--- src/rtl/uart_rx.sv ---
// 8N1 UART receiver: two-flop synchroniser, mid-bit sampling, framing-error detect, break hold-off.
// Define UART_RX_PARITY_EN to add an even-parity bit between the data bits and the stop bit.
module uart_rx #(
  parameter int CLKS_PER_BIT = 217
) (
  input  logic       i_Clock,
  input  logic       i_Rst,
  input  logic       i_RX_Serial,
  output logic       o_RX_DV,
  output logic [7:0] o_RX_Byte,
  output logic       o_RX_Active,
  output logic       o_Frame_Err,
  output logic       o_Parity_Err
);
  localparam int CW = $clog2(CLKS_PER_BIT) + 1;
  localparam logic [CW-1:0] HALF_CNT = CW'((CLKS_PER_BIT - 1) / 2);
  localparam logic [CW-1:0] FULL_CNT = CW'(CLKS_PER_BIT - 1);

  typedef enum logic [2:0] {
    IDLE    = 3'd0,
    START   = 3'd1,
    DATA    = 3'd2,
    PARITY  = 3'd3,
    STOP    = 3'd4,
    CLEANUP = 3'd5
  } state_t;

  logic [1:0]    sync_reg;
  logic          rx_s;
  state_t        state_reg,  state_next;
  logic [CW-1:0] cnt_reg,    cnt_next;
  logic [2:0]    idx_reg,    idx_next;
  logic [7:0]    data_reg,   data_next;
  logic [7:0]    byte_reg,   byte_next;
  logic          dv_reg,     dv_next;
  logic          ferr_reg,   ferr_next;
  logic          active_reg, active_next;
  logic          hold_reg,   hold_next;
`ifdef UART_RX_PARITY_EN
  logic          par_bit_reg, par_bit_next;
  logic          perr_reg,    perr_next;
`endif

  assign rx_s = sync_reg[1];

  always_ff @(posedge i_Clock or posedge i_Rst) begin
    if (i_Rst) begin
      sync_reg    <= 2'b11;
      state_reg   <= IDLE;
      cnt_reg     <= '0;
      idx_reg     <= '0;
      data_reg    <= '0;
      byte_reg    <= '0;
      dv_reg      <= 1'b0;
      ferr_reg    <= 1'b0;
      active_reg  <= 1'b0;
      hold_reg    <= 1'b0;
`ifdef UART_RX_PARITY_EN
      par_bit_reg <= 1'b0;
      perr_reg    <= 1'b0;
`endif
    end else begin
      sync_reg    <= {sync_reg[0], i_RX_Serial};
      state_reg   <= state_next;
      cnt_reg     <= cnt_next;
      idx_reg     <= idx_next;
      data_reg    <= data_next;
      byte_reg    <= byte_next;
      dv_reg      <= dv_next;
      ferr_reg    <= ferr_next;
      active_reg  <= active_next;
      hold_reg    <= hold_next;
`ifdef UART_RX_PARITY_EN
      par_bit_reg <= par_bit_next;
      perr_reg    <= perr_next;
`endif
    end
  end

  always_comb begin
    state_next   = state_reg;
    cnt_next     = cnt_reg;
    idx_next     = idx_reg;
    data_next    = data_reg;
    byte_next    = byte_reg;
    dv_next      = 1'b0;
    ferr_next    = 1'b0;
    active_next  = active_reg;
    hold_next    = hold_reg;
`ifdef UART_RX_PARITY_EN
    par_bit_next = par_bit_reg;
    perr_next    = 1'b0;
`endif
    case (state_reg)
      IDLE: begin
        cnt_next  = '0;
        idx_next  = '0;
        hold_next = 1'b0;
        if (!rx_s) begin
          state_next  = START;
          active_next = 1'b1;
        end
      end
      START: begin
        if (cnt_reg == HALF_CNT) begin
          cnt_next = '0;
          if (!rx_s) begin
            state_next = DATA;
          end else begin
            // Start bit gone by mid-bit: treat as noise.
            state_next  = IDLE;
            active_next = 1'b0;
          end
        end else begin
          cnt_next = cnt_reg + CW'(1);
        end
      end
      DATA: begin
        if (cnt_reg == FULL_CNT) begin
          cnt_next          = '0;
          data_next[idx_reg] = rx_s;
          if (idx_reg == 3'd7) begin
            idx_next = '0;
`ifdef UART_RX_PARITY_EN
            state_next = PARITY;
`else
            state_next = STOP;
`endif
          end else begin
            idx_next = idx_reg + 3'd1;
          end
        end else begin
          cnt_next = cnt_reg + CW'(1);
        end
      end
`ifdef UART_RX_PARITY_EN
      PARITY: begin
        if (cnt_reg == FULL_CNT) begin
          cnt_next     = '0;
          par_bit_next = rx_s;
          state_next   = STOP;
        end else begin
          cnt_next = cnt_reg + CW'(1);
        end
      end
`endif
      STOP: begin
        if (cnt_reg == FULL_CNT) begin
          cnt_next    = '0;
          state_next  = CLEANUP;
          active_next = 1'b0;
          if (rx_s) begin
            byte_next = data_reg;
            dv_next   = 1'b1;
`ifdef UART_RX_PARITY_EN
            perr_next = par_bit_reg ^ (^data_reg);
`endif
          end else begin
            ferr_next = 1'b1;
            hold_next = 1'b1;
          end
        end else begin
          cnt_next = cnt_reg + CW'(1);
        end
      end
      CLEANUP: begin
        // After a framing error, wait for the line to return high (break hold-off).
        if (!hold_reg || rx_s) begin
          state_next = IDLE;
          hold_next  = 1'b0;
        end
      end
      default: begin
        state_next  = IDLE;
        active_next = 1'b0;
      end
    endcase
  end

  assign o_RX_DV     = dv_reg;
  assign o_RX_Byte   = byte_reg;
  assign o_RX_Active = active_reg;
  assign o_Frame_Err = ferr_reg;
`ifdef UART_RX_PARITY_EN
  assign o_Parity_Err = perr_reg;
`else
  assign o_Parity_Err = 1'b0;
`endif

endmodule

--- config.mk ---
export PLATFORM = ihp-sg13g2
export DESIGN_NAME = uart_rx
export DESIGN_NICKNAME = d
export VERILOG_FILES = /design/src/rtl/uart_rx.sv
export SDC_FILE = /design/constraint.sdc
export NUM_CORES = 1
export LEC_CHECK = 0
export BUFFER_PORTS_ARGS = -buffer_cell sg13g2_buf_2
export CORE_MARGIN = 20
export CORE_UTILIZATION = 40
export DETAILED_ROUTE_END_ITERATION = 10
export GPL_ROUTABILITY_DRIVEN = 0
export SLEW_MARGIN = 10
export SYNTH_ARGS = -nofsm -noshare
export SYNTH_HDL_FRONTEND = slang
export SYNTH_SLANG_ARGS = --single-unit
--- constraint.sdc ---
create_clock -name i_Clock -period 1.6 [get_ports i_Clock]
set_input_delay 0.32 -clock i_Clock [delete_from_list [all_inputs] [get_ports i_Clock]]
set_output_delay 0.32 -clock i_Clock [all_outputs]
set_load 0.005 [all_outputs]
==> results.cfg, run 1 <==
[setup_path]
cp_max_fo = 7
cp-end-kind = flip-flop
crit_required_ns = 1.71
worstSetupPathType = reg2reg
arrival_ns = 1.55
start_kind = flip-flop

[detailed_routing]
wl_per_cell_microns = 22.7
postRouteAntennaNets = 0
wirelength_metal2_mm = 2.41
drc = 0
dr_wl_metal4_microns = 70
maxUsedRoutingLayer = Metal5
totalWireLength_mm = 4.91
drtPass1Iterations = 4
num_vias = 1363
vias_per_cell = 6.31
wl_metal3_mm = 2.41
drt_iter0_drc = 44

[floorplanning]
nWellTaps = 0
core_region_area_sq_um = 7930
fp.dieW_microns = 132
io_pins = 15
row_count = 23
initial_core_util_pct = 42.5
die_area_sq_um = 17400
die_h_microns = 132

[cells_and_area]
diodes = 0
multi_input_area_sq_um = 1360
syn_to_final_growth_pct = 8.24
regArea_sq_um = 1810
drive_gt1_share_pct = 15.7
nNetsFinal = 218
fillCellCount = 481
largest_register_ffs = 9

[place]
dp_hpwl_mm = 3.83
portBuffers = 13

[yosys]
synth_fp_nets = 185
synth.distinct_cells = 34
synth-main-ff-cell = dfrbpq_1
yosys_warnings = 1
synthSimpleGateAreaFrac_pct = 20.0
synthMuxAreaShare_pct = 9.16
synthTopCellsByCount = 37 x dfrbpq_1, 17 x mux2_1, 17 x nor2_1, 14 x o21ai_1
post-synth-top-area-cell = dfrbpq_1
ys_top_cells_by_area = dfrbpq_1 54%, mux2_1 9.2%, o21ai_1 3.8%, nor2_1 3.7%, a21oi_1 3.0%
ys_ff_latch = 37
synth_sequential_area_ratio_pct = 53.8
syn_area_per_cell_sq_um = 18.5
synth.cell_area_sq_um = 3370
synth.most_common_cell = dfrbpq_1
synth_comb_area_leader = simple AND/OR/NAND/NOR gates
synth_top_area_share_pct = 53.8
synth-compound-area-share_pct = 9.43
synth_xor_area_share_pct = 1.72
netlist_instances = 182

[clock_tree]
clockRootBuffer = buf_4
cts_setup_buffers = 0
cts_made_buffers = 9
worstSkewPairLatency_ns = 0.22
path_clk_slew_ns = 0.04
cts-hold-fix-buffers = 0
clock_path_buffers = 2
clock_sinks = 37
cts_resized = 0
ctsHtreeMaxLevel = 3
cts_tree = built

[min_path]
hp-class = reg2reg

[global_routing]
grt_use_total_pct = 4.27
gr-total-overflow = 0
grt_max_degree = 9
grt_antenna_before_repair = 0
grt_pass1_wl_mm = 8.17
grt_pass1_vias = 1397

[timing]
setup_viol = 0
tns_ns = 0
hold_violations = 0
timing.slew.headroom_pct = 86.7
holdWs_ns = 0.195
fin_crit_sh_pct = 90.5
fin_crit_ns = 1.45
final_max_slew_viol_count = 0
drv_fanout = 0
skew_ns = 0.00392
rsz0062_at_grt = false
max_freq_ghz = 0.690
worst_pin_slew_ns = 0.333

[pwr]
peakVddDrop_mv = 3.88
p_leak_uw = 0.281
power_density_nw_per_um2 = 547
power.total_uw = 1990

[outcome]
status = completed

[run]
maxCapViolCount = 0
==> placed cells by master, fill, tap and decap left out, drive strengths merged, types with 5 or more instances in the layout <==
cell,netlist,final
nor3,7,7
mux2,17,17
o21ai,14,14
nand2,12,12
a21oi,12,12
nor2,19,19
nand4,5,5
inv,13,16
nand3,5,5
dfrbpq,37,37
buf,8,39
==> routing by layer <==
layer | global-route usage (%) | vias up
Metal2 | 9.96 | 606
Metal5 | 0 | -
Metal4 | 0 | 3
Metal1 | - | 730
Metal3 | 7.41 | 24
==> path summary, 6_finish.rpt <==
check | start | end | slack [ns] | depth (start not counted)
max in group asynchronous | i_Rst | cnt_reg[2] | 0.83 | 4
max | cnt_reg[0] | o_RX_Active | 0.15 | 5
max reg2reg | cnt_reg[0] | o_RX_Active | 0.15 | 5
min | sync_reg[0] | sync_reg[1] | 0.19 | 0
min reg2reg | sync_reg[0] | sync_reg[1] | 0.19 | 0
min in group asynchronous | i_Rst | o_RX_DV | 0.47 | 3
==> layout make-up <==
cell class,count,area share [%]
multi-input cells,123,37.2
clock inverters,3,0.448
repair buffers,30,6.67
inverters,13,2.14
tie cells,1,0.199
flip-flops and latches,37,49.7
clock buffers,9,3.58
==> metrics by stage <==
step | setup slack [ns] | cell area (sq um) | util, % | std cells
global route | 0.0179 | 3650 | 46.0 | 216
finish | 0.151 | 3650 | 46.0 | 216
floorplan | 0.429 | 3370 | - | 182
CTS | 0.177 | 3650 | 46.0 | 216
global placement | 0.230 | 3500 | 44.1 | 204
detailed placement | 0.194 | 3500 | 44.1 | 204
==> worst max-delay path: stages (launching register included) <==
cell      delay (ns)
dfrbpq_1        0.23
nor4_2          0.33
buf_1           0.21
a221oi_1        0.14
nor4_1          0.22
mux2_1          0.20
==> logic make-up (layout without fill, tap and decap cells) <==
family          Yosys count  in the layout
flops                    37             37
other cells               1              1
xor+xnor                  4              4
buf+inv                  21             55
mux                      17             17
simple gates             70             70
compound gates           32             32
==> report_power, final <==
| group | switching [uW] | total [uW] | internal [uW] |
|---|---|---|---|
| Sequential | 37.8 | 1360 | 1320 |
| Combinational | 136 | 224 | 88.5 |
| Clock | 199 | 411 | 211 |
| Total | 373 | 1990 | 1620 |
Note: power is estimated with default switching activity, not from simulation.
==> run 2, diff against run 1 <==
- CORE_UTILIZATION: 40 -> 55
- PLACE_DENSITY: unset -> 0.76
==> results.cfg, run 2 (synthesis gave the netlist of run 1 again) <==
[clock_tree]
cts_tree = built
cts-hold-fix-buffers = 0
cts_made_buffers = 9
cts_resized = 0
path_clk_slew_ns = 0.04
clockRootBuffer = buf_4
cts_setup_buffers = 0
clock_sinks = 37
worstSkewPairLatency_ns = 0.22
ctsHtreeMaxLevel = 3
clock_path_buffers = 2

[setup_path]
cp-end-kind = flip-flop
worstSetupPathType = reg2reg
cp_max_fo = 6
crit_family = simple AND/OR/NAND/NOR gates
slowest_delay_ns = 0.29
crit_chain = inv_4, nor4_2, buf_1, nand4_1, nor3_1, mux2_1
r2r-start = cnt_reg[4]
reg2reg_depth = 6
start_kind = flip-flop
worst-path-stages = 6
crit_buf_inv = 2
cp_slowest_cell = nor4_2
crit_start = cnt_reg[4]
crit_required_ns = 1.70
arrival_ns = 1.54

[detailed_routing]
vias_per_cell = 6.46
wirelength_metal2_mm = 2.89
wl_metal3_mm = 2.22
drtPass1Iterations = 4
num_vias = 1395
wl_per_cell_microns = 24.4
dr_wl_metal4_microns = 165
postRouteAntennaNets = 0
drc = 0
drt_iter0_drc = 92
totalWireLength_mm = 5.27

[timing]
drv_fanout = 0
hold_violations = 0
setup_viol = 0
skew_ns = 0.00485
tns_ns = 0
max_freq_ghz = 0.692
rsz0062_at_grt = false
worst_pin_slew_ns = 0.339
timing.slew.headroom_pct = 86.5
fin_crit_ns = 1.45
final_max_slew_viol_count = 0
fin_crit_sh_pct = 90.3

[cells_and_area]
layout_common_cells = 37 x dfrbpq_1, 17 x nor2_1, 17 x mux2_1
drive_gt1_share_pct = 16.2
fillCellCount = 289
largest_register_ffs = 9
diodes = 0
final_common_cell = dfrbpq_1
syn_to_final_growth_pct = 8.30
nNetsFinal = 218
final_util_pct = 65.3

[global_routing]
grt_use_total_pct = 5.54
grt_max_degree = 9
gr-total-overflow = 0
grt_pass1_vias = 1458
grt_pass1_wl_mm = 8.70
grt_antenna_before_repair = 0

[place]
dp_hpwl_mm = 4.01
portBuffers = 13

[floorplanning]
die_area_sq_um = 14000
core_region_area_sq_um = 5580
nWellTaps = 0
fp.dieW_microns = 118
die_h_microns = 118
initial_core_util_pct = 60.3
row_count = 19
io_pins = 15

[pwr]
peakVddDrop_mv = 4.83
p_leak_uw = 0.136
power_density_nw_per_um2 = 549

[outcome]
status = completed

[min_path]
hp-class = reg2reg
hold_start = sync_reg[0]
hold_path_depth = 0

[run]
maxCapViolCount = 0
## run 2: cell count changes in the layout (fill, tap and decap cells not counted)
cell | before | now
buf_1 | 16 | 15
buf_2 | 14 | 15
## run 2: worst paths after layout
| path | slack, ns | to |
|---|---|---|
| worst max-delay path | 0.15 | data_reg[0] |
| worst min-delay path | 0.20 | sync_reg[1] |
| worst max register to register | 0.15 | data_reg[0] |
| worst min register to register | 0.20 | sync_reg[1] |
| max in group asynchronous | 0.81 | o_RX_DV |
| min in group asynchronous | 0.43 | cnt_reg[5] |
## run 2: stage by stage
| stage | std cells | power [uW] | instance area [sq um] | hold slack [ns] | worst slack, ns |
|---|---|---|---|---|---|
| 2_1_floorplan | 182 | 1520 | 3370 | 0.184 | 0.429 |
| 3_3_place_gp | 204 | 1590 | 3500 | 0.185 | 0.259 |
| 3_5_place_dp | 204 | 1600 | 3500 | 0.186 | 0.184 |
| 4_1_cts | 216 | 2010 | 3650 | 0.192 | 0.172 |
| 5_1_grt | 216 | 2080 | 3650 | 0.183 | 0.0583 |
| 6_report | 216 | 2000 | 3650 | 0.198 | 0.155 |
## run 2: layout make-up
| type | instances | area (sq um) | area share (%) |
|---|---|---|---|
| Inverter | 13 | 78.0 | 2.14 |
| Sequential cell | 37 | 1810 | 49.7 |
| Tie cell | 1 | 7.26 | 0.199 |
| Multi-Input combinational cell | 123 | 1360 | 37.2 |
| Timing Repair Buffer | 30 | 245 | 6.72 |
| Clock buffer | 9 | 131 | 3.58 |
| Clock inverter | 3 | 16.3 | 0.448 |
## run 2: power by group
part           internal [uW]  switching (uW)
logic                   88.4             140
clock network            211             200
registers               1320            40.3
## run 2: routing by layer
layer	track usage, %	part of all wire, %	vias to the layer above
Metal2	14.4	55	634
Metal3	8.52	42	31
Metal4	0	3.1	0
Metal5	0	0	-
Metal1	-	-	730
## run 2: worst reg2reg max path: cells and delay by family, from the launching register on
kind | cells | stage delay, ns
DFF | 1 | 0.21
buffers and inverters | 2 | 0.25
muxes | 1 | 0.19
and+or+nand+nor | 3 | 0.67
==> run 3, diff against run 2 <==
--- a/config.mk
+++ b/config.mk
@@ -12,3 +12,3 @@
 export GPL_ROUTABILITY_DRIVEN = 0
-export PLACE_DENSITY = 0.76
+export PLACE_DENSITY = 0.77
 export SLEW_MARGIN = 10
--- a/constraint.sdc
+++ b/constraint.sdc
@@ -3,2 +3,2 @@
 set_output_delay 0.32 -clock i_Clock [all_outputs]
-set_load 0.005 [all_outputs]
+set_load 0.02 [all_outputs]
==> results.cfg, run 3 (synthesis gave the netlist of run 1 again) <==
[outcome]
status = completed

[min_path]
hp-class = reg2reg

[cells_and_area]
finish.instance_area_sq_um = 3640
regArea_sq_um = 1810
final_common_cell = dfrbpq_1
fillCellCount = 265
syn_to_final_growth_pct = 8.08
largest_register_ffs = 9
diodes = 0
layout_common_cells = 37 x dfrbpq_1, 17 x nor2_1, 17 x mux2_1
multi_input_area_sq_um = 1360
nNetsFinal = 217
drive_gt1_share_pct = 16.3

[timing]
fin_crit_sh_pct = 88.5
worst_pin_slew_ns = 0.389
timing.slew.headroom_pct = 84.5
hold_violations = 0
setup_viol = 0
drv_fanout = 0
fin_crit_ns = 1.42
skew_ns = 0.00450
rsz0062_at_grt = false
holdWs_ns = 0.199
max_freq_ghz = 0.706
tns_ns = 0
final_max_slew_viol_count = 0

[setup_path]
start_kind = flip-flop
cp-end-kind = flip-flop
crit_required_ns = 1.70
cp_max_fo = 7
worstSetupPathType = reg2reg
arrival_ns = 1.52

[floorplanning]
core_region_area_sq_um = 5580
row_count = 19
io_pins = 15
die_area_sq_um = 14000
die_h_microns = 118
nWellTaps = 0
fp.dieW_microns = 118
initial_core_util_pct = 60.3

[detailed_routing]
maxUsedRoutingLayer = Metal5
vias_per_cell = 6.47
drtPass1Iterations = 4
drc = 0
wl_per_cell_microns = 23.7
num_vias = 1390
totalWireLength_mm = 5.09
postRouteAntennaNets = 0
dr_wl_metal4_microns = 224
wirelength_metal2_mm = 2.50
drt_iter0_drc = 127
wl_metal3_mm = 2.37

[global_routing]
grt_antenna_before_repair = 0
grt_pass1_wl_mm = 8.47
gr-total-overflow = 0
grt_pass1_vias = 1427
grt_max_degree = 9
grt_use_total_pct = 5.43

[clock_tree]
cts-hold-fix-buffers = 0
cts_tree = built
worstSkewPairLatency_ns = 0.22
cts_resized = 0
cts_made_buffers = 9
clock_path_buffers = 2
clockRootBuffer = buf_4
clock_sinks = 37
path_clk_slew_ns = 0.04
cts_setup_buffers = 0
ctsHtreeMaxLevel = 3

[run]
maxCapViolCount = 0

[pwr]
p_leak_uw = 0.142
power_density_nw_per_um2 = 550
peakVddDrop_mv = 3.00

[place]
dp_hpwl_mm = 3.93
postPlaceCellArea_sq_um = 3490
portBuffers = 13
run 3: changes by cell type in the layout (fill, tap and decap cells not counted), sizes merged:
cell,delta
buf,-1
run 3: layout make-up:
type / instances / share of cell area (%)
clock buffer: 9 / 3.59
clock inverter: 3 / 0.449
inverter: 13 / 2.14
multi-input combinational: 123 / 37.3
sequential: 37 / 49.8
tie: 1 / 0.199
timing repair buffer: 29 / 6.53
run 3: worst paths after layout:
path	depth (start not counted)	endpoint	slack, ns	start
max	6	data_reg[3]	0.18	cnt_reg[4]
min	0	sync_reg[1]	0.20	sync_reg[0]
max reg2reg	6	data_reg[3]	0.18	cnt_reg[4]
min reg2reg	0	sync_reg[1]	0.20	sync_reg[0]
max in group asynchronous	4	data_reg[5]	0.81	i_Rst
min in group asynchronous	3	idx_reg[1]	0.47	i_Rst
run 3: per-layer routing:
metal	track usage (%)	vias to the layer above
Metal1	-	728
Metal4	0.170	2
Metal2	13.1	611
Metal5	0	-
Metal3	9.00	49
run 3: report_power, final:
part | switching (uW) | internal [uW]
logic | 137 | 84.6
clock network | 204 | 211
registers | 44.4 | 1320
run 3: per-stage QoR:
step | total power (uW) | util (%) | worst slack, ns | cells
after floorplan | 1530 | - | 0.429 | 182
after global placement | 1590 | 62.5 | 0.254 | 203
after detailed placement | 1600 | 62.5 | 0.206 | 203
after CTS | 2010 | 65.2 | 0.180 | 215
after global routing | 2090 | 65.2 | 0.0644 | 215
final | 2000 | 65.2 | 0.184 | 215
run 3: worst max-delay path, cell delays in order (launching register included):
cell      delay [ns]
dfrbpq_1        0.22
inv_4           0.05
nor4_2          0.35
buf_1           0.20
nand3_1         0.15
nand3b_1        0.17
mux2_1          0.16
